Note: the PDK is modified. The flow below ran on IHP SG13G2 with a modified .lib file, in which the cells' delays, pin capacitances and power were randomly rescaled. The results are therefore not those of the original IHP SG13G2. The other PDK files (.lef, .gds, wire RC) are unchanged.

$ cat src/rtl/qspi_rx_ctrl.sv
// Quad-SPI receive sequencer: frames CS/SCK, dummy and nibble phases around
// qspi_rx_shift, then returns the masked read word over a valid/ready handshake.
module qspi_rx_ctrl #(
  parameter int DW      = 32,
  parameter int DUMMY_W = 4
) (
  input  logic               clk_i,
  input  logic               rst_ni,
  input  logic               start_i,
  input  logic [1:0]         nbytes_i,
  input  logic [DUMMY_W-1:0] dummy_i,
  input  logic               lsb_first_i,
  input  logic               abort_i,
  output logic               cs_no,
  output logic               sck_en_o,
  output logic               shift_valid_o,
  output logic               shift_lsb_o,
  output logic               shift_msb_o,
  input  logic [DW-1:0]      shift_data_i,
  output logic [DW-1:0]      rdata_o,
  output logic               rdata_valid_o,
  input  logic               rdata_ready_i,
  output logic               busy_o
);

  typedef enum logic [2:0] {
    IDLE   = 3'd0,
    SETUP  = 3'd1,
    DUMMY  = 3'd2,
    SHIFT  = 3'd3,
    SETTLE = 3'd4,
    RESP   = 3'd5
  } state_t;

  localparam int NB = DW / 8;

  state_t             state_q, state_d;
  logic [1:0]         nbytes_q, nbytes_d;
  logic [DUMMY_W-1:0] dummy_q, dummy_d;
  logic               lsb_first_q, lsb_first_d;
  logic [DUMMY_W-1:0] dcnt_q, dcnt_d;
  logic [2:0]         nib_q, nib_d;
  logic [DW-1:0]      rdata_q, rdata_d;
  logic               rvalid_q, rvalid_d;
  logic               cs_n_q, cs_n_d;
  logic               sck_en_q, sck_en_d;
  logic               svalid_q, svalid_d;
  logic               slsb_q, slsb_d;
  logic               smsb_q, smsb_d;
  logic [DW-1:0]      byte_mask;

  // Keep only the bytes actually transferred; stale shifter bits above are zeroed.
  for (genvar gi = 0; gi < NB; gi++) begin : g_mask
    assign byte_mask[gi*8 +: 8] = (gi <= int'(nbytes_q)) ? 8'hFF : 8'h00;
  end

  always_comb begin
    state_d     = state_q;
    nbytes_d    = nbytes_q;
    dummy_d     = dummy_q;
    lsb_first_d = lsb_first_q;
    dcnt_d      = dcnt_q;
    nib_d       = nib_q;
    rdata_d     = rdata_q;
    rvalid_d    = rvalid_q;

    case (state_q)
      IDLE: begin
        if (start_i) begin
          nbytes_d    = nbytes_i;
          dummy_d     = dummy_i;
          lsb_first_d = lsb_first_i;
          state_d     = SETUP;
        end
      end
      SETUP: begin
        if (abort_i) begin
          state_d = IDLE;
        end else if (dummy_q != '0) begin
          dcnt_d  = dummy_q;
          state_d = DUMMY;
        end else begin
          nib_d   = {nbytes_q, 1'b1};
          state_d = SHIFT;
        end
      end
      DUMMY: begin
        if (abort_i) begin
          dcnt_d  = '0;
          state_d = IDLE;
        end else if (dcnt_q == DUMMY_W'(1)) begin
          dcnt_d  = '0;
          nib_d   = {nbytes_q, 1'b1};
          state_d = SHIFT;
        end else begin
          dcnt_d = dcnt_q - DUMMY_W'(1);
        end
      end
      SHIFT: begin
        if (abort_i) begin
          nib_d   = '0;
          state_d = IDLE;
        end else if (nib_q == 3'd0) begin
          state_d = SETTLE;
        end else begin
          nib_d = nib_q - 3'd1;
        end
      end
      SETTLE: begin
        if (abort_i) begin
          state_d = IDLE;
        end else begin
          rdata_d  = shift_data_i & byte_mask;
          rvalid_d = 1'b1;
          state_d  = RESP;
        end
      end
      RESP: begin
        if (rdata_ready_i) begin
          rvalid_d = 1'b0;
          state_d  = IDLE;
        end
      end
      default: state_d = IDLE;
    endcase

    // Pin outputs are decoded from the next state so they register in step with it.
    cs_n_d   = !(state_d == SETUP || state_d == DUMMY || state_d == SHIFT);
    sck_en_d = (state_d == DUMMY) || (state_d == SHIFT);
    svalid_d = (state_d == SHIFT);
    slsb_d   = svalid_d & lsb_first_d;
    smsb_d   = svalid_d & ~lsb_first_d;
  end

  always_ff @(posedge clk_i) begin
    if (!rst_ni) begin
      state_q     <= IDLE;
      nbytes_q    <= '0;
      dummy_q     <= '0;
      lsb_first_q <= 1'b0;
      dcnt_q      <= '0;
      nib_q       <= '0;
      rdata_q     <= '0;
      rvalid_q    <= 1'b0;
      cs_n_q      <= 1'b1;
      sck_en_q    <= 1'b0;
      svalid_q    <= 1'b0;
      slsb_q      <= 1'b0;
      smsb_q      <= 1'b0;
    end else begin
      state_q     <= state_d;
      nbytes_q    <= nbytes_d;
      dummy_q     <= dummy_d;
      lsb_first_q <= lsb_first_d;
      dcnt_q      <= dcnt_d;
      nib_q       <= nib_d;
      rdata_q     <= rdata_d;
      rvalid_q    <= rvalid_d;
      cs_n_q      <= cs_n_d;
      sck_en_q    <= sck_en_d;
      svalid_q    <= svalid_d;
      slsb_q      <= slsb_d;
      smsb_q      <= smsb_d;
    end
  end

  assign cs_no         = cs_n_q;
  assign sck_en_o      = sck_en_q;
  assign shift_valid_o = svalid_q;
  assign shift_lsb_o   = slsb_q;
  assign shift_msb_o   = smsb_q;
  assign rdata_o       = rdata_q;
  assign rdata_valid_o = rvalid_q;
  assign busy_o        = (state_q != IDLE);

endmodule

$ cat config.mk
export PLATFORM = ihp-sg13g2
export DESIGN_NAME = qspi_rx_ctrl
export DESIGN_NICKNAME = d
export VERILOG_FILES = /design/src/rtl/qspi_rx_ctrl.sv
export SDC_FILE = /design/constraint.sdc
export NUM_CORES = 1
export LEC_CHECK = 0
export BUFFER_PORTS_ARGS = -buffer_cell sg13g2_buf_2
export CAP_MARGIN = 20
export CELL_PAD_IN_SITES_DETAIL_PLACEMENT = 1
export CELL_PAD_IN_SITES_GLOBAL_PLACEMENT = 2
export CORE_AREA = 22 22 150 153
export CTS_CLUSTER_SIZE = 4
export DETAILED_ROUTE_END_ITERATION = 10
export DIE_AREA = 0 0 172 175
export LIB_FILES = /design/modified/sg13g2_stdcell_typ_1p20V_25C.lib
export PLACE_DENSITY_LB_ADDON = 0.1
export SETUP_SLACK_MARGIN = 0.2
export SYNTH_ARGS = -nofsm -noshare
export SYNTH_HDL_FRONTEND = slang
export SYNTH_SLANG_ARGS = --single-unit
$ cat constraint.sdc
create_clock -name clk_i -period 0.8 [get_ports clk_i]
set_input_delay 0.08 -clock clk_i [delete_from_list [all_inputs] [get_ports clk_i]]
set_output_delay 0.08 -clock clk_i [all_outputs]
set_load 0.02 [all_outputs]
$ cat ihp-sg13g2_excerpts/config.mk
# Some lines of ihp-sg13g2/config.mk
# The design's config.mk overrides what is set with ?=.
export DONT_USE_CELLS += \
sg13g2_lgcp_1 \
sg13g2_sighold \
sg13g2_slgcp_1 \
sg13g2_dfrbp_2
export CORE_MARGIN ?= 17.5
export PLACE_DENSITY ?= 0.65
export MIN_ROUTING_LAYER    ?= Metal2
export MAX_ROUTING_LAYER    ?= Metal5
$ cat ihp-sg13g2_excerpts/tech.lef
# Some lines of ihp-sg13g2/lef/sg13g2_tech.lef
LAYER Metal1
  TYPE ROUTING ;
  DIRECTION HORIZONTAL ;
  PITCH 0.42 ;
  WIDTH 0.16 ;
END Metal1
LAYER Metal2
  TYPE ROUTING ;
  DIRECTION VERTICAL ;
  PITCH 0.48 ;
  WIDTH 0.20 ;
END Metal2
LAYER Metal3
  TYPE ROUTING ;
  DIRECTION HORIZONTAL ;
  PITCH 0.42 ;
  WIDTH 0.20 ;
END Metal3
LAYER Metal4
  TYPE ROUTING ;
  DIRECTION VERTICAL ;
  PITCH 0.48 ;
  WIDTH 0.20 ;
END Metal4
LAYER Metal5
  TYPE ROUTING ;
  DIRECTION HORIZONTAL ;
  PITCH 0.42 ;
  WIDTH 0.20 ;
END Metal5
# Some lines of ihp-sg13g2/lef/sg13g2_stdcell.lef
SITE CoreSite
  CLASS CORE ;
  SIZE 0.48 BY 3.78 ;
END CoreSite
$ cat ihp-sg13g2_excerpts/setRC.tcl
# Some lines of ihp-sg13g2/setRC.tcl
# Resistance in kohm and capacitance in pF, per um of wire. Final timing uses extracted values instead.
set_layer_rc -layer Metal2 -resistance 2.53519E-03 -capacitance 1.69121E-04
set_layer_rc -layer Metal3 -resistance 1.54329E-03 -capacitance 1.82832E-04
set_layer_rc -layer Metal4 -resistance 6.31424E-04 -capacitance 1.66454E-04
set_layer_rc -layer Metal5 -resistance 6.84051E-04 -capacitance 8.57431E-05
set_wire_rc -signal -resistance 2.07259E-03 -capacitance 1.73072E-04
set_wire_rc -clock -resistance 2.48603E-03 -capacitance 1.44812E-04
$ cat ihp-sg13g2_excerpts/modified/cells.lib
/* modified .lib: these are not the original PDK's values */
/* An excerpt, not the whole library; the values are the modified ones that the flow read. It holds,
   for a selection of cell families, the type with the most instances after synthesis (run 1). Some
   cells of the worst setup path after layout (run 1) are included. Delay tables are given for some
   arcs of that path, cut to the rows and columns near its slews and loads. Where several tables fit
   an arc's edges, the slowest sets its delay; tables that set no delay on this path are left out.
   The other tables are samples, cut to their first index points. Everything else is left out. */
/* /design/modified/sg13g2_stdcell_typ_1p20V_25C.lib (modified) */
library (sg13g2_stdcell_typ_1p20V_25C) {
  delay_model : table_lookup;
  capacitive_load_unit (1,pf);
  leakage_power_unit : "1pW";
  time_unit : "1ns";
  voltage_unit : "1V";
  nom_voltage : 1.2;
  power_lut_template (POWER_7x7ds1) {
    variable_1 : input_transition_time;
    variable_2 : total_output_net_capacitance;
  }
  lu_table_template (TIMING_DELAY_7x7ds1) {
    variable_1 : input_net_transition;
    variable_2 : total_output_net_capacitance;
  }
  power_lut_template (passive_POWER_7x1ds1) {
    variable_1 : input_transition_time;
  }
  cell (sg13g2_a21oi_1) {
    area : 9.072;
    cell_leakage_power : 131.649;
    pin (Y) {
      direction : "output";
      function : "!((A1*A2)+B1)";
      internal_power () {
        related_pin : "B1";
        rise_power (POWER_7x7ds1) {
          index_1 ("0.0186, 0.0966");
          index_2 ("0.001, 0.0234");
          values ( \
            "0.00185202, 0.00222153", \
            "0.00180293, 0.00201601" \
          );
        }
      }
    }
    pin (A1) {
      direction : "input";
      capacitance : 0.00319476;
    }
    pin (A2) {
      direction : "input";
      capacitance : 0.00323246;
    }
    pin (B1) {
      direction : "input";
      capacitance : 0.00305099;
    }
  }
  cell (sg13g2_a221oi_1) {
    area : 14.5152;
    pin (Y) {
      direction : "output";
      function : "!((A1*A2)+(B1*B2)+C1)";
      timing () {
        related_pin : "B2";
        timing_sense : negative_unate;
        timing_type : combinational;
        when : "(A1 * !A2 * B1 * !C1)";
        cell_rise (TIMING_DELAY_7x7ds1) {
          index_1 ("0.0186, 0.0966");
          index_2 ("0.001, 0.0234");
          values ( \
            "0.0998225, 0.285417", \
            "0.126728, 0.313959" \
          );
        }
      }
    }
    pin (A1) {
      direction : "input";
      capacitance : 0.00314454;
    }
    pin (A2) {
      direction : "input";
      capacitance : 0.00318262;
    }
    pin (B1) {
      direction : "input";
      capacitance : 0.0031;
    }
    pin (B2) {
      direction : "input";
      capacitance : 0.00320183;
    }
    pin (C1) {
      direction : "input";
      capacitance : 0.00302725;
    }
  }
  cell (sg13g2_and2_1) {
    area : 9.072;
    cell_leakage_power : 165.132;
    pin (X) {
      direction : "output";
      function : "(A*B)";
      timing () {
        related_pin : "B";
        timing_sense : positive_unate;
        timing_type : combinational;
        cell_rise (TIMING_DELAY_7x7ds1) {
          index_1 ("0.0186, 0.0966, 0.174");
          index_2 ("0.001, 0.0234, 0.039");
          values ( \
            "0.0375581, 0.0740447, 0.0971474", \
            "0.0539445, 0.0908494, 0.113982", \
            "0.0651158, 0.102656, 0.125818" \
          );
        }
      }
    }
    pin (A) {
      direction : "input";
      capacitance : 0.00193235;
    }
    pin (B) {
      direction : "input";
      capacitance : 0.00192745;
    }
  }
  cell (sg13g2_buf_1) {
    area : 7.2576;
    cell_leakage_power : 183.126;
    pin (X) {
      direction : "output";
      function : "A";
      timing () {
        related_pin : "A";
        timing_sense : positive_unate;
        timing_type : combinational;
        cell_rise (TIMING_DELAY_7x7ds1) {
          index_1 ("0.0966, 0.174");
          index_2 ("0.001, 0.0234");
          values ( \
            "0.0514441, 0.0925214", \
            "0.0643486, 0.105883" \
          );
        }
      }
    }
    pin (A) {
      direction : "input";
      capacitance : 0.00162964;
    }
  }
  cell (sg13g2_buf_8) {
    area : 23.5872;
    pin (X) {
      direction : "output";
      function : "A";
      timing () {
        related_pin : "A";
        timing_sense : positive_unate;
        timing_type : combinational;
        cell_rise (TIMING_DELAY_7x7ds1) {
          index_1 ("0.0186, 0.0966");
          index_2 ("0.001, 0.1872");
          values ( \
            "0.0346396, 0.0798008", \
            "0.0580807, 0.103971" \
          );
        }
      }
    }
    pin (A) {
      direction : "input";
      capacitance : 0.00616736;
    }
  }
  cell (sg13g2_dfrbpq_1) {
    area : 48.9888;
    cell_leakage_power : 1128.24;
    pin (Q) {
      direction : "output";
      function : "IQ";
    }
    pin (CLK) {
      direction : "input";
      capacitance : 0.00249271;
      internal_power () {
        rise_power (passive_POWER_7x1ds1) {
          index_1 ("0.0186, 0.0966, 0.174");
          values ( \
            "0.0100526, 0.00970106, 0.00972508" \
          );
        }
      }
    }
    pin (D) {
      direction : "input";
      capacitance : 0.00127766;
    }
    pin (RESET_B) {
      direction : "input";
      capacitance : 0.00457799;
    }
    ff (IQ,IQN) {
      clear : "RESET_B'";
      clocked_on : "CLK";
      next_state : "D";
    }
  }
  cell (sg13g2_dfrbpq_2) {
    area : 50.8032;
    pin (Q) {
      direction : "output";
      function : "IQ";
      timing () {
        related_pin : "CLK";
        timing_sense : non_unate;
        timing_type : rising_edge;
        cell_fall (TIMING_DELAY_7x7ds1) {
          index_1 ("0.0186, 0.0966");
          index_2 ("0.001, 0.0468, 0.078");
          values ( \
            "0.133437, 0.183335, 0.211382", \
            "0.163498, 0.213339, 0.241417" \
          );
        }
      }
    }
    pin (CLK) {
      direction : "input";
      capacitance : 0.00250115;
    }
    pin (D) {
      direction : "input";
      capacitance : 0.00128095;
    }
    pin (RESET_B) {
      direction : "input";
      capacitance : 0.00461765;
    }
    ff (IQ,IQN) {
      clear : "RESET_B'";
      clocked_on : "CLK";
      next_state : "D";
    }
  }
  cell (sg13g2_inv_1) {
    area : 5.4432;
    cell_leakage_power : 90.7246;
    pin (Y) {
      direction : "output";
      function : "!(A)";
      timing () {
        related_pin : "A";
        timing_sense : negative_unate;
        timing_type : combinational;
        cell_rise (TIMING_DELAY_7x7ds1) {
          index_1 ("0.0186, 0.0966");
          index_2 ("0.001, 0.0234, 0.039");
          values ( \
            "0.0117219, 0.0483912, 0.0730381", \
            "0.022705, 0.072606, 0.0982349" \
          );
        }
      }
    }
    pin (A) {
      direction : "input";
      capacitance : 0.00229396;
    }
  }
  cell (sg13g2_mux2_1) {
    area : 18.144;
    cell_leakage_power : 532.092;
    pin (X) {
      direction : "output";
      function : "(!S*A0)+(S*A1)";
      timing () {
        related_pin : "A0";
        timing_sense : positive_unate;
        timing_type : combinational;
        cell_rise (TIMING_DELAY_7x7ds1) {
          index_1 ("0.0186, 0.0966");
          index_2 ("0.001, 0.0234");
          values ( \
            "0.0458799, 0.0868911", \
            "0.0665036, 0.107708" \
          );
        }
      }
    }
    pin (A0) {
      direction : "input";
      capacitance : 0.00241908;
    }
    pin (A1) {
      direction : "input";
      capacitance : 0.00250961;
    }
    pin (S) {
      direction : "input";
      capacitance : 0.00439377;
    }
  }
  cell (sg13g2_nand2_1) {
    area : 7.2576;
    cell_leakage_power : 144.617;
    pin (Y) {
      direction : "output";
      function : "!(A*B)";
      internal_power () {
        related_pin : "B";
        rise_power (POWER_7x7ds1) {
          index_1 ("0.0186, 0.0966, 0.174");
          index_2 ("0.001, 0.0234");
          values ( \
            "0.00153452, 0.00165058", \
            "0.00141451, 0.0015435", \
            "0.00150603, 0.00149498" \
          );
        }
      }
    }
    pin (A) {
      direction : "input";
      capacitance : 0.00274163;
    }
    pin (B) {
      direction : "input";
      capacitance : 0.00282921;
    }
  }
  cell (sg13g2_nand2b_2) {
    area : 14.5152;
    pin (Y) {
      direction : "output";
      function : "!(!A_N*B)";
      timing () {
        related_pin : "B";
        timing_sense : negative_unate;
        timing_type : combinational;
        cell_fall (TIMING_DELAY_7x7ds1) {
          index_1 ("0.0186, 0.0966");
          index_2 ("0.001, 0.0468, 0.078");
          values ( \
            "0.0140232, 0.065839, 0.0998672", \
            "0.0247597, 0.0868918, 0.121304" \
          );
        }
      }
    }
    pin (A_N) {
      direction : "input";
      capacitance : 0.0020897;
    }
    pin (B) {
      direction : "input";
      capacitance : 0.00533488;
    }
  }
  cell (sg13g2_nor2_1) {
    area : 7.2576;
    cell_leakage_power : 122.727;
    pin (Y) {
      direction : "output";
      function : "!(A+B)";
    }
    pin (A) {
      direction : "input";
      capacitance : 0.00297987;
    }
    pin (B) {
      direction : "input";
      capacitance : 0.00286068;
    }
  }
  cell (sg13g2_nor4_2) {
    area : 21.7728;
    pin (Y) {
      direction : "output";
      function : "!(A+B+C+D)";
      timing () {
        related_pin : "B";
        timing_sense : negative_unate;
        timing_type : combinational;
        cell_rise (TIMING_DELAY_7x7ds1) {
          index_1 ("0.0186, 0.0966");
          index_2 ("0.001, 0.0468");
          values ( \
            "0.0840576, 0.301155", \
            "0.1041, 0.322247" \
          );
        }
      }
    }
    pin (A) {
      direction : "input";
      capacitance : 0.0056437;
    }
    pin (B) {
      direction : "input";
      capacitance : 0.00560282;
    }
    pin (C) {
      direction : "input";
      capacitance : 0.00555862;
    }
    pin (D) {
      direction : "input";
      capacitance : 0.00542329;
    }
  }
  cell (sg13g2_o21ai_1) {
    area : 9.072;
    cell_leakage_power : 234.284;
    pin (Y) {
      direction : "output";
      function : "!((A1+A2)*B1)";
      timing () {
        related_pin : "A1";
        timing_sense : negative_unate;
        timing_type : combinational;
        cell_rise (TIMING_DELAY_7x7ds1) {
          index_1 ("0.0186, 0.0966");
          index_2 ("0.001, 0.0234, 0.039");
          values ( \
            "0.062831, 0.210209, 0.311125", \
            "0.0896274, 0.24067, 0.341852" \
          );
        }
      }
    }
    pin (A1) {
      direction : "input";
      capacitance : 0.00364127;
    }
    pin (A2) {
      direction : "input";
      capacitance : 0.00360785;
    }
    pin (B1) {
      direction : "input";
      capacitance : 0.0034664;
    }
  }
  cell (sg13g2_or2_1) {
    area : 9.072;
    cell_leakage_power : 182.683;
    pin (X) {
      direction : "output";
      function : "(A+B)";
      timing () {
        related_pin : "A";
        timing_sense : positive_unate;
        timing_type : combinational;
        cell_rise (TIMING_DELAY_7x7ds1) {
          index_1 ("0.0186, 0.0966");
          index_2 ("0.001, 0.0234");
          values ( \
            "0.0349474, 0.0758514", \
            "0.0579888, 0.0992174" \
          );
        }
      }
    }
    pin (A) {
      direction : "input";
      capacitance : 0.00219719;
    }
    pin (B) {
      direction : "input";
      capacitance : 0.00204444;
    }
  }
  cell (sg13g2_tiehi) {
    area : 7.2576;
    cell_leakage_power : 100.454;
    pin (L_HI) {
      direction : "output";
      function : "1";
    }
  }
  cell (sg13g2_xor2_1) {
    area : 14.5152;
    cell_leakage_power : 279.074;
    pin (X) {
      direction : "output";
      function : "(A^B)";
      timing () {
        related_pin : "A";
        timing_sense : non_unate;
        timing_type : combinational;
        cell_rise (TIMING_DELAY_7x7ds1) {
          index_1 ("0.0186, 0.0966, 0.174");
          index_2 ("0.001, 0.0234");
          values ( \
            "0.038172, 0.123934", \
            "0.0567707, 0.145449", \
            "0.0681525, 0.16356" \
          );
        }
      }
    }
    pin (A) {
      direction : "input";
      capacitance : 0.00580272;
    }
    pin (B) {
      direction : "input";
      capacitance : 0.00518697;
    }
  }
}
Results with the modified .lib:
# Word-level counts from Yosys, hierarchy flattened
# Index checks and enable logic that the tools add are counted.
[classes]
add_sub_neg = 2
mul = 0
div = 0
magnitude_cmp = 3
eq_ne = 17
n_shift = 0
muxes = 30
bitwise = 5
reduce_logical = 16
[op_table]
columns = ["op", "n"]
rows = [
  ["3-bit 2-to-1 mux", 13],
  ["32-bit bitwise AND", 1],
  ["8-bit 2-to-1 mux", 3],
  ["3-bit case mux with 6 select lines", 1],
  ["4-bit 2-to-1 mux", 4],
  ["2-bit != test (second input constant)", 7],
  ["3-bit by 2-bit == test with 1-bit output (second input constant)", 4],
  ["3-bit case mux with 3 select lines", 1],
  ["4-bit case mux with 2 select lines", 1],
  ["3-bit by 1-bit == test with 1-bit output (second input constant)", 2],
  ["3-bit == test (second input constant)", 2],
  ["3-bit logical NOT", 2],
  ["3-bit AND reduction", 2],
  ["6-bit AND reduction", 1],
  ["3-bit nonzero test", 2],
  ["1-bit 2-to-1 mux", 5],
  ["4-bit by 1-bit == test with 1-bit output (second input constant)", 1],
  ["2-bit less-or-equal comparator (first input constant)", 2],
  ["2-bit AND reduction", 2],
  ["2-bit nonzero test", 2],
  ["4-bit nonzero test", 1],
  ["4-bit by 1-bit subtractor with 4-bit output (second input constant)", 1],
  ["1-bit logical OR", 3],
  ["3-bit != test (second input constant)", 1],
  ["7 further kinds", 9],
]
[word_totals]
register_bits = 55
latch_bits = 0
ramBits = 0
mem_bits_ro = 0
in_bits = 44
output_inout_bits = 39
elab_cells = 86
memories = 0

# Logic depth before layout (Yosys ltp)
# Gate-level depths: netlist (run 1).
[depth]
word_depth = 8
depth_mapped = 8
depth_no_buf = 5

# Worst setup path after synthesis (run 1)
# No wires, ideal clock.
[synth_timing]
path_type = "register to register"
start = "register dummy_q[3]"
end = "register nib_q[2]"
setup_time_ns = 0.093
arrival_ns = 0.650
required_time_ns = 0.707
setup_slack_ns = 0.057
path_stages_with_launch = 6
path_buffers = 0
period_less_slack_ns = 0.743
cell_sequence = "dfrbpq_1 -> nor4_2 -> nand2b_2 -> a221oi_1 -> a21oi_1 -> nor2b_1"
[synth_via]
elab_chain_len = 3
[synth_lines]
columns = ["item", "line", "rtl"]
rows = [
  ["start, declared", "39", "logic [DUMMY_W-1:0] dummy_q, dummy_d;"],
  ["start signal, assigned", "153", "dummy_q <= dummy_d;"],
  ["4-bit nonzero test", "79", "end else if (dummy_q != '0) begin"],
  ["2-bit != test (no source line)", "--", ""],
  ["6-bit AND reduction (no source line)", "--", ""],
  ["end signal, assigned", "156", "nib_q <= nib_d;"],
  ["end, declared", "42", "logic [2:0] nib_q, nib_d;"],
]
# No other way between the ends.
# A chain may end at the register's enable or synchronous reset.

# Worst setup path in the final report (run 1)
[layout_timing]
start = "register dummy_q[0]"
end = "register nib_q[1]"
# The elaborated chain is that of the path after synthesis.

# The excerpt's cells in the synthesized netlist (run 1)
[synth_cell_usage]
columns = ["cell_type", "n", "total_area_um2"]
rows = [
  ["nand2_1", 56, 406.4],
  ["dfrbpq_1", 54, 2645.4],
  ["a21oi_1", 46, 417.3],
  ["buf_1", 18, 130.6],
  ["nor2_1", 11, 79.8],
  ["o21ai_1", 9, 81.6],
  ["inv_1", 7, 38.1],
  ["buf_8", 4, 94.3],
  ["and2_1", 4, 36.3],
  ["mux2_1", 3, 54.4],
  ["a221oi_1", 3, 43.5],
  ["or2_1", 3, 27.2],
  ["xor2_1", 2, 29.0],
  ["nor4_2", 1, 21.8],
  ["nand2b_2", 1, 14.5],
  ["tiehi", 1, 7.3],
  ["other types (14)", 64, 638.5],
  ["all cells", 287, 4766.2],
]

# Worst setup path after layout (run 1), arc by arc
# Extracted parasitics: loads include the wires, and delays are computed at the effective capacitance, not at the whole load.
[layout_path_start]
path_type = "register to register"
launch_clock_arrival_ns = 0.1319
[layout_path_arcs]
columns = ["cell_type", "arc", "edge_in_out", "input_wire_delay_ns", "input_transition_ns", "fanout", "load_pF", "cell_delay_ns"]
rows = [
  ["dfrbpq_2", "CLK to Q", "rise to fall", 0.0000, 0.0324, 2, 0.0096, 0.1481],
  ["nor4_2", "B to Y", "fall to rise", 0.0001, 0.0229, 2, 0.0082, 0.1195],
  ["buf_1", "A to X", "rise to rise", 0.0001, 0.1012, 1, 0.0072, 0.0635],
  ["nand2b_2", "B to Y", "rise to fall", 0.0001, 0.0251, 2, 0.0075, 0.0224],
  ["a221oi_1", "B2 to Y", "fall to rise", 0.0001, 0.0192, 1, 0.0028, 0.1152],
  ["buf_2", "A to X", "rise to rise", 0.0000, 0.0970, 2, 0.0189, 0.0752],
  ["buf_8", "A to X", "rise to rise", 0.0003, 0.0314, 3, 0.0188, 0.0428],
  ["and2_1", "B to X", "rise to rise", 0.0002, 0.0144, 1, 0.0065, 0.0455],
  ["nor3_2", "C to Y", "rise to fall", 0.0001, 0.0210, 1, 0.0025, 0.0192],
]
[layout_capture]
arrival_ns = 0.7844
required_time_ns = 0.8365
setup_slack_ns = 0.0522

Results with the modified .lib:
==> results.py, run 1 <==
metrics = {
    "floorplan": {
        "fp.dieW_um": 172,
        "initial_utilization_pct": 29.0,
        "die_h_um": 175,
        "rows": 34,
        "die-area_um2": 30100,
        "nWellTaps": 0,
        "core_um2": 16400,
        "io_pins": 83,
    },
    "timing": {
        "final.min_clock_period_ns": 0.748,
        "setup_tns_ns": 0,
        "drv_fanout": 0,
        "drv_slew": 0,
        "final.period_utilization_pct": 93.5,
        "fmax_mhz": 1340,
        "tightest_slew_ns": 0.159,
        "relSlewSlack_pct": 93.7,
        "setup_slack_ns": 0.0522,
        "worst_hold_slack_ns": 0.0591,
        "rsz0062_at_grt": "yes",
        "setup_viol": 0,
        "hold_viol": 0,
        "clock_skew_ns": 0.00356,
    },
    "logic_synthesis": {
        "synth-seq-cells": 54,
        "synth.cell_area_um2": 4770,
        "synth_cells": 287,
        "syn_avg_cell_area_um2": 16.6,
        "ys_types": 30,
        "yosys.area.top_type": "dfrbpq_1",
        "ys_warn_count": 1,
        "synthTopCellsByArea": "dfrbpq_1 56%, a21oi_1 8.8%, nand2_1 8.5%",
        "seq_area_frac_synth_pct": 55.5,
        "synth_top_area_share_pct": 55.5,
    },
    "status": {
        "outcome": "complete, no violations",
    },
    "clock_tree": {
        "clk_pin_slew_ns": 0.03,
        "cts_hold_buf": 0,
        "cts_buffers": 9,
        "cts_buffer_depth": 2,
        "clock-sinks": 54,
        "clock_tree.root_cell": "buf_4",
        "cts_htree_levels": 3,
        "cts_tree": "done",
        "clk_latency_ns": 0.13,
    },
    "global_routing": {
        "globalRouteOverflowTotal": 0,
        "grt_max_degree": 9,
        "grt_usage_pct": 5.84,
        "grt_pass1_wl_mm": 19.4,
        "grt_pass1_vias": 2765,
        "antenna_found_initial": 0,
    },
    "power_and_ir_drop": {
        "vdd_ir_drop_max_mv": 6.49,
        "p_leak_nw": 966,
        "power_per_cell_area_nw_per_um2": 673,
    },
    "setup_path": {
        "arrival_ns": 0.78,
        "startpoint_type": "flip-flop",
        "path_class": "flip-flop to flip-flop",
        "cp_max_fo": 3,
        "critical_path_required_ns": 0.84,
        "cp-end-kind": "flip-flop",
    },
    "layout": {
        "area_delta_synth_final_pct": 57.2,
        "final_cell_mix": "98 x buf_2, 56 x buf_1, 54 x tiehi",
        "multiInputGateArea_um2": 2230,
        "seqCellArea_um2": 2660,
        "final_layout_size_suffix_gt1_share_pct": 46.2,
        "fin_util_pct": 45.7,
        "fin_nets": 544,
        "nFillCells": 1179,
        "final_common_cell": "buf_2",
        "n_antenna_cell": 0,
    },
    "route": {
        "remaining_drc_errors": 0,
        "dr.pass1.iters": 4,
        "metal4_length_um": 275,
        "wl_mm": 13.0,
        "vias": 2559,
        "drtAntennaViolNets": 0,
        "wire_per_inst_um": 25.8,
        "first_iter_violations": 68,
        "metal2Wirelength_mm": 7.38,
        "detail_route.vias_per_cell": 5.08,
        "metal3_length_mm": 5.33,
    },
    "place": {
        "dp_hpwl_mm": 9.60,
        "dp_slack_ns": 0.0542,
        "gp_congestion": 0.508,
        "io_buffers": 82,
    },
    "worst_hold_path": {
        "hold_path.class": "input port to flip-flop",
    },
    "flow_run": {
        "drv_cap": 0,
    },
}
==> worst paths after layout <==
path,start,depth (start not counted),end,slack [ns]
hold / removal,dummy_i[0],3,dummy_q[0]$_SDFFE_PN0P_,0.06
setup / recovery,dummy_q[0]$_SDFFE_PN0P_,8,nib_q[1]$_SDFFE_PN0P_,0.05
setup reg to reg,dummy_q[0]$_SDFFE_PN0P_,8,nib_q[1]$_SDFFE_PN0P_,0.05
hold reg to reg,rdata_o[11]$_SDFFE_PN0P_,2,rdata_o[11]$_SDFFE_PN0P_,0.22
==> synthesized netlist by cell type, drive strengths merged <==
| library cell | count |
|---|---|
| a21oi | 46 |
| a221oi | 3 |
| a22oi | 5 |
| and2 | 4 |
| buf | 23 |
| dfrbpq | 54 |
| inv | 8 |
| mux2 | 3 |
| nand2 | 56 |
| nand2b | 8 |
| nand3 | 29 |
| nand3b | 2 |
| nor2 | 11 |
| nor2b | 2 |
| nor3 | 10 |
| nor4 | 4 |
| o21ai | 9 |
| or2 | 3 |
| or3 | 2 |
| or4 | 2 |
| tiehi | 1 |
| xor2 | 2 |
==> power breakdown <==
| part | internal, mW | total, mW | switching [mW] |
|---|---|---|---|
| sequential | 3.40 | 3.43 | 0.0269 |
| combinational | 0.251 | 0.562 | 0.311 |
| clock | 0.468 | 1.05 | 0.579 |
| total | 4.12 | 5.04 | 0.917 |
==> critical path, cell delays in order, from the launching register on <==
cell and delay (ns):
dfrbpq_2 0.15, nor4_2 0.12, buf_1 0.06, nand2b_2 0.02, a221oi_1 0.12, buf_2 0.08
buf_8 0.04, and2_1 0.05, nor3_2 0.02
==> layer usage <==
layer | track usage [%] | vias up | part of all wire [%]
Metal5 | 0 | - | 0.15
Metal2 | 15.1 | 1110 | 57
Metal4 | 0.315 | 5 | 2.1
Metal3 | 8.68 | 42 | 41
Metal1 | - | 1402 | -
==> state kept, by name (all words and copies together), names as in the netlist <==
| name | count |
|---|---|
| rdata_valid_o | 1 |
| nbytes_q | 2 |
| sck_en_o | 1 |
| dummy_q | 4 |
| shift_lsb_o | 1 |
| shift_valid_o | 1 |
| lsb_first_q | 1 |
| nib_q | 3 |
| rdata_o | 32 |
| dcnt_q | 4 |
| state_q | 2 |
| shift_msb_o | 1 |
| cs_no | 1 |
==> cell families (layout without fill, tap and decap cells) <==
logic type      count (synthesis)  count (layout)  share of synthesized area, %
flops                          54              54                          55.5
xor+xnor                        2               2                         0.609
mux                             3               3                          1.14
other cells                     1              54                         0.152
compound gates                 63              63                          12.5
buf+inv                        31             195                          6.05
simple gates                  133             133                          24.0
==> repair_timing <==
action,in CTS,in global routing
endpoints found under the setup margin,52,55
setup buffers,23,27
resized for setup,58,101
pin swaps,28,56
==> final cells by class <==
cell class / count / area share, %
tie: 54 / 5.23
timing repair buffer: 172 / 25.7
inverter: 8 / 1.26
sequential: 54 / 35.5
multi-input combinational: 201 / 29.7
clock buffer: 15 / 2.52
==> stage by stage <==
step / cell area (um^2) / power [mW] / std cells
after floorplan: 5220 / 3.69 / 340
after global placement: 6000 / 3.85 / 439
after detailed placement: 6000 / 3.85 / 439
after CTS: 6720 / 5.00 / 477
after global routing: 7490 / 5.27 / 504
final: 7490 / 5.04 / 504
Note: power is estimated with default switching activity, not from simulation.
==> run 2: changes to the inputs <==
--- a/config.mk
+++ b/config.mk
@@ -15,6 +15,7 @@
 export DIE_AREA = 0 0 172 175
 export LIB_FILES = /design/modified/sg13g2_stdcell_typ_1p20V_25C.lib
 export PLACE_DENSITY_LB_ADDON = 0.1
+export REMOVE_ABC_BUFFERS = 1
 export SETUP_SLACK_MARGIN = 0.2
 export SYNTH_ARGS = -nofsm -noshare
 export SYNTH_HDL_FRONTEND = slang
Results with the modified .lib:
==> results.py, run 2 (synthesis results as in run 1) <==
metrics = {
    "layout": {
        "nFillCells": 1194,
        "seqCellArea_um2": 2660,
        "fin_util_pct": 43.3,
        "largest_reg_flops": 32,
        "final_layout_size_suffix_gt1_share_pct": 41.9,
        "fin_cells": 492,
        "final_common_cell": "buf_2",
        "final_cell_mix": "97 x buf_2, 54 x tiehi, 47 x buf_1",
        "stdcell_area_um2": 7110,
        "multiInputGateArea_um2": 2130,
        "fin_nets": 536,
        "area_delta_synth_final_pct": 49.2,
        "n_antenna_cell": 0,
    },
    "power_and_ir_drop": {
        "switchingPower_mw": 0.887,
        "p_leak_nw": 993,
        "swShare_pct": 18.0,
        "intPower_mw": 4.04,
        "vdd_ir_drop_max_mv": 16.7,
        "pwr-share-comb_pct": 10.2,
        "pwr-share-seq_pct": 69.5,
        "power_per_cell_area_nw_per_um2": 694,
        "clkPwrFrac_pct": 20.2,
        "p_total_mw": 4.93,
    },
    "timing": {
        "fmax_mhz": 1350,
        "drv_slew": 0,
        "setup_viol": 0,
        "relSlewSlack_pct": 92.3,
        "clock_skew_ns": 0.00631,
        "rsz0062_at_grt": "yes",
        "tightest_slew_ns": 0.194,
        "final.min_clock_period_ns": 0.741,
        "drv_fanout": 0,
        "hold_viol": 0,
        "final.period_utilization_pct": 92.6,
    },
    "setup_path": {
        "cp_max_fo": 3,
        "path_class": "flip-flop to flip-flop",
        "reg2regPathDepth": 7,
        "r2r-end": "nib_q[1]$_SDFFE_PN0P_",
        "r2r-start": "dummy_q[2]$_SDFFE_PN0P_",
        "critical_path.startpoint": "dummy_q[2]$_SDFFE_PN0P_",
        "arrival_ns": 0.78,
        "cp-end-kind": "flip-flop",
        "startpoint_type": "flip-flop",
        "critical_path_required_ns": 0.83,
        "rrSetupSlack_ns": 0.06,
    },
    "clock_tree": {
        "cts_hold_buf": 0,
        "cts_htree_levels": 3,
        "clk_latency_ns": 0.13,
        "cts_tree": "done",
        "cts_buffers": 9,
        "clk_pin_slew_ns": 0.04,
        "clock-sinks": 54,
        "cts_buffer_depth": 2,
        "clock_tree.root_cell": "buf_4",
    },
    "route": {
        "remaining_drc_errors": 0,
        "dr.pass1.iters": 4,
        "first_iter_violations": 72,
        "drtAntennaViolNets": 0,
        "vias": 2485,
        "wire_per_inst_um": 25.6,
        "detail_route.vias_per_cell": 5.05,
        "wl_mm": 12.6,
    },
    "place": {
        "post_dp_cell_area_um2": 5970,
        "gp_congestion": 0.502,
        "place_inst": 441,
        "io_buffers": 82,
        "dp_hpwl_mm": 9.57,
    },
    "floorplan": {
        "die-area_um2": 30100,
        "fp.dieW_um": 172,
        "initial_utilization_pct": 29.0,
        "io_pins": 83,
        "rows": 34,
        "nWellTaps": 0,
        "die_h_um": 175,
        "core_um2": 16400,
    },
    "global_routing": {
        "globalRouteOverflowTotal": 0,
        "grt_max_degree": 9,
        "grt_usage_pct": 5.60,
        "grt_pass1_vias": 2779,
        "antenna_found_initial": 0,
        "grt_pass1_wl_mm": 18.7,
    },
    "worst_hold_path": {
        "worstHoldStart": "dummy_i[3]",
        "whs_endpoint": "dummy_q[3]$_SDFFE_PN0P_",
        "min_path_cells": 3,
        "hold_path.class": "input port to flip-flop",
    },
    "flow_run": {
        "drv_cap": 0,
    },
    "status": {
        "outcome": "complete, no violations",
    },
}
run 2: repair_timing:
| item | 4_1_cts | 5_1_grt |
|---|---|---|
| gates resized for setup | 106 | 19 |
| setup endpoints to repair | 54 | 54 |
| setup buffers | 28 | 12 |
| pin swaps | 44 | 19 |
run 2: critical path, stage by stage (launching register included):
cell and delay [ns]:
dfrbpq_2 0.15, nor4_2 0.11, buf_2 0.06, nand2b_2 0.02
buf_1 0.04, a22oi_1 0.09, o21ai_1 0.10, nor3_2 0.07
run 2: power groups by stage:
stage	Combinational [mW]	Clock, mW	Sequential, mW
3_5_place_dp	0.379	0	3.46
5_1_grt	0.562	1.16	3.43
3_3_place_gp	0.381	0	3.46
4_1_cts	0.455	1.06	3.43
6_report	0.505	0.998	3.43
2_1_floorplan	0.177	0	3.47
run 2: per-layer routing:
layer   vias to the layer above  track usage, %  wire length, um  share of wire, %
Metal5                        -               0                0                 0
Metal4                        0               0               12             0.095
Metal3                        8            9.12             5560                44
Metal2                     1096            13.7             7000                56
Metal1                     1381               -                -                 -
run 2: final cells by class:
cell class                 instances  area share, %
multi-input combinational        201           29.9
tie                               54           5.51
sequential                        54           37.4
clock buffer                      11           2.24
timing repair buffer             164           24.1
inverter                           8          0.816
run 2: worst max path at each step:
stage	end	slack (ns)	cells past startpoint
floorplan	rdata_o[10]$_SDFFE_PN0P_	-0.13	5
global placement	shift_msb_o$_SDFF_PN0_	0.05	6
detailed placement	shift_msb_o$_SDFF_PN0_	0.03	6
CTS	nib_q[2]$_SDFFE_PN0P_	0.08	6
global route	nib_q[1]$_SDFFE_PN0P_	0.01	7
finish	nib_q[1]$_SDFFE_PN0P_	0.06	7
run 2: per-stage QoR:
stage / setup slack [ns] / setup TNS (ns) / hold WS [ns]
2_1_floorplan: -0.126 / -3.79 / 0.134
3_3_place_gp: 0.0530 / 0 / 0.198
3_5_place_dp: 0.0266 / 0 / 0.202
4_1_cts: 0.0840 / 0 / 0.0551
5_1_grt: 0.0125 / 0 / 0.0483
6_report: 0.0589 / 0 / 0.0621
==> run 3: changes to the inputs <==
--- a/config.mk
+++ b/config.mk
@@ -9,10 +9,11 @@
 export CAP_MARGIN = 20
 export CELL_PAD_IN_SITES_DETAIL_PLACEMENT = 1
 export CELL_PAD_IN_SITES_GLOBAL_PLACEMENT = 2
-export CORE_AREA = 22 22 150 153
+export CORE_AREA = 22 22 140 143
 export CTS_CLUSTER_SIZE = 4
 export DETAILED_ROUTE_END_ITERATION = 10
-export DIE_AREA = 0 0 172 175
+export DIE_AREA = 0 0 162 165
+export GPL_ROUTABILITY_DRIVEN = 0
 export LIB_FILES = /design/modified/sg13g2_stdcell_typ_1p20V_25C.lib
 export PLACE_DENSITY_LB_ADDON = 0.1
 export REMOVE_ABC_BUFFERS = 1
==> constraint.sdc (replaced) <==
create_clock -name clk_i -period 0.9 [get_ports clk_i]
set_input_delay 0.09 -clock clk_i [delete_from_list [all_inputs] [get_ports clk_i]]
set_output_delay 0.09 -clock clk_i [all_outputs]
set_load 0.02 [all_outputs]
Results with the modified .lib:
==> results.py, run 3 (synthesis results as in run 1) <==
metrics = {
    "layout": {
        "final_cell_mix": "93 x buf_2, 55 x nand2_1, 54 x tiehi",
        "final_common_cell": "buf_2",
        "stdcell_area_um2": 6530,
        "final_layout_size_suffix_gt1_share_pct": 30.5,
        "area_delta_synth_final_pct": 37.0,
        "n_antenna_cell": 0,
        "largest_reg_flops": 32,
        "fin_nets": 523,
    },
    "floorplan": {
        "die-area_um2": 26700,
        "nWellTaps": 0,
        "die_h_um": 165,
        "io_pins": 83,
        "rows": 31,
        "initial_utilization_pct": 34.6,
        "core_um2": 13800,
        "fp.dieW_um": 162,
    },
    "route": {
        "drtAntennaViolNets": 0,
        "wl_mm": 12.1,
        "wire_per_inst_um": 25.2,
        "metal2Wirelength_mm": 6.98,
        "detail_route.vias_per_cell": 5.13,
        "remaining_drc_errors": 0,
        "metal3_length_mm": 5.02,
        "dr.pass1.iters": 4,
        "first_iter_violations": 100,
        "metal4_length_um": 49,
        "vias": 2458,
    },
    "power_and_ir_drop": {
        "vdd_ir_drop_max_mv": 14.8,
        "p_leak_nw": 759,
        "power_per_cell_area_nw_per_um2": 662,
    },
    "setup_path": {
        "cp-end-kind": "flip-flop",
        "r2r-start": "nib_q[1]$_SDFFE_PN0P_",
        "arrival_ns": 0.82,
        "critical_path.startpoint": "nib_q[1]$_SDFFE_PN0P_",
        "cp_max_fo": 3,
        "rrSetupSlack_ns": 0.13,
        "critical_path_required_ns": 0.94,
        "startpoint_type": "flip-flop",
        "path_class": "flip-flop to flip-flop",
    },
    "timing": {
        "relSlewSlack_pct": 93.3,
        "drv_fanout": 0,
        "fmax_mhz": 1290,
        "worst_hold_slack_ns": 0.0712,
        "clock_skew_ns": 0.00465,
        "final.min_clock_period_ns": 0.775,
        "drv_slew": 0,
        "hold_viol": 0,
        "tightest_slew_ns": 0.168,
        "setup_tns_ns": 0,
        "setup_viol": 0,
        "rsz0062_at_grt": "yes",
        "final.period_utilization_pct": 86.1,
    },
    "global_routing": {
        "antenna_found_initial": 0,
        "grt_max_degree": 9,
        "grt_usage_pct": 6.16,
        "grt_pass1_wl_mm": 18.2,
        "globalRouteOverflowTotal": 0,
        "grt_pass1_vias": 2685,
    },
    "clock_tree": {
        "cts_htree_levels": 3,
        "clock_tree.root_cell": "buf_4",
        "cts_buffers": 9,
        "clk_latency_ns": 0.14,
        "cts_buffer_depth": 2,
        "cts_tree": "done",
        "clk_pin_slew_ns": 0.03,
        "clock-sinks": 54,
    },
    "place": {
        "post_dp_cell_area_um2": 5900,
        "dp_hpwl_mm": 9.28,
        "io_buffers": 82,
    },
    "worst_hold_path": {
        "worstHoldStart": "shift_data_i[6]",
        "hold_path.class": "input port to flip-flop",
    },
    "status": {
        "outcome": "complete, no violations",
    },
    "flow_run": {
        "drv_cap": 0,
    },
}
-- run 3: cell types whose count changed in the layout (fill, tap and decap cells not counted), sizes merged --
cell / delta
buf: -13
-- run 3: repair_timing --
item,CTS,global route
endpoints found under the setup margin,38,44
pin swaps,6,18
gates resized for setup,23,29
hold buffers,0,0
setup buffers,21,15
gates cloned,0,0
-- run 3: critical path: stages, from the launching register on --
cell      delay (ns)
dfrbpq_2        0.15
or3_2           0.12
o21ai_1         0.12
buf_1           0.06
buf_1           0.03
buf_1           0.03
buf_1           0.04
nand2b_1        0.03
o21ai_1         0.06
nor3_2          0.04
-- run 3: layout make-up --
| cell class | count | area, um^2 |
|---|---|---|
| Fill cell | 998 | 7250 |
| Sequential cell | 54 | 2670 |
| Multi-Input combinational cell | 201 | 1920 |
| Timing Repair Buffer | 151 | 1340 |
| Tie cell | 54 | 392 |
| Clock buffer | 11 | 160 |
| Inverter | 8 | 52.6 |
-- run 3: per-stage QoR --
stage / utilization (%) / worst slack (ns) / power, mW / cells
2_1_floorplan: - / -0.0265 / 3.24 / 317
3_3_place_gp: 42.8 / 0.120 / 3.39 / 432
3_5_place_dp: 42.8 / 0.101 / 3.40 / 432
4_1_cts: 45.6 / 0.185 / 4.34 / 464
5_1_grt: 47.4 / 0.0806 / 4.50 / 479
6_report: 47.4 / 0.125 / 4.32 / 479
-- run 3: layer usage --
metal	GRT usage [%]	part of all wire [%]
Metal5	0	0
Metal4	0	0.41
Metal3	9.15	42
Metal2	16.5	58
-- run 3: path summary, 6_finish.rpt --
path | endpoint | cells after the start
min reg2reg | rdata_o[12]$_SDFFE_PN0P_ | 2
max | nib_q[1]$_SDFFE_PN0P_ | 9
max reg2reg | nib_q[1]$_SDFFE_PN0P_ | 9
min | rdata_o[6]$_SDFFE_PN0P_ | 3
-- run 3: where the power goes --
part           internal (mW)  switching (mW)  total [mW]
clock                  0.374           0.503       0.878
sequential              3.03          0.0266        3.05
combinational          0.161           0.228       0.389
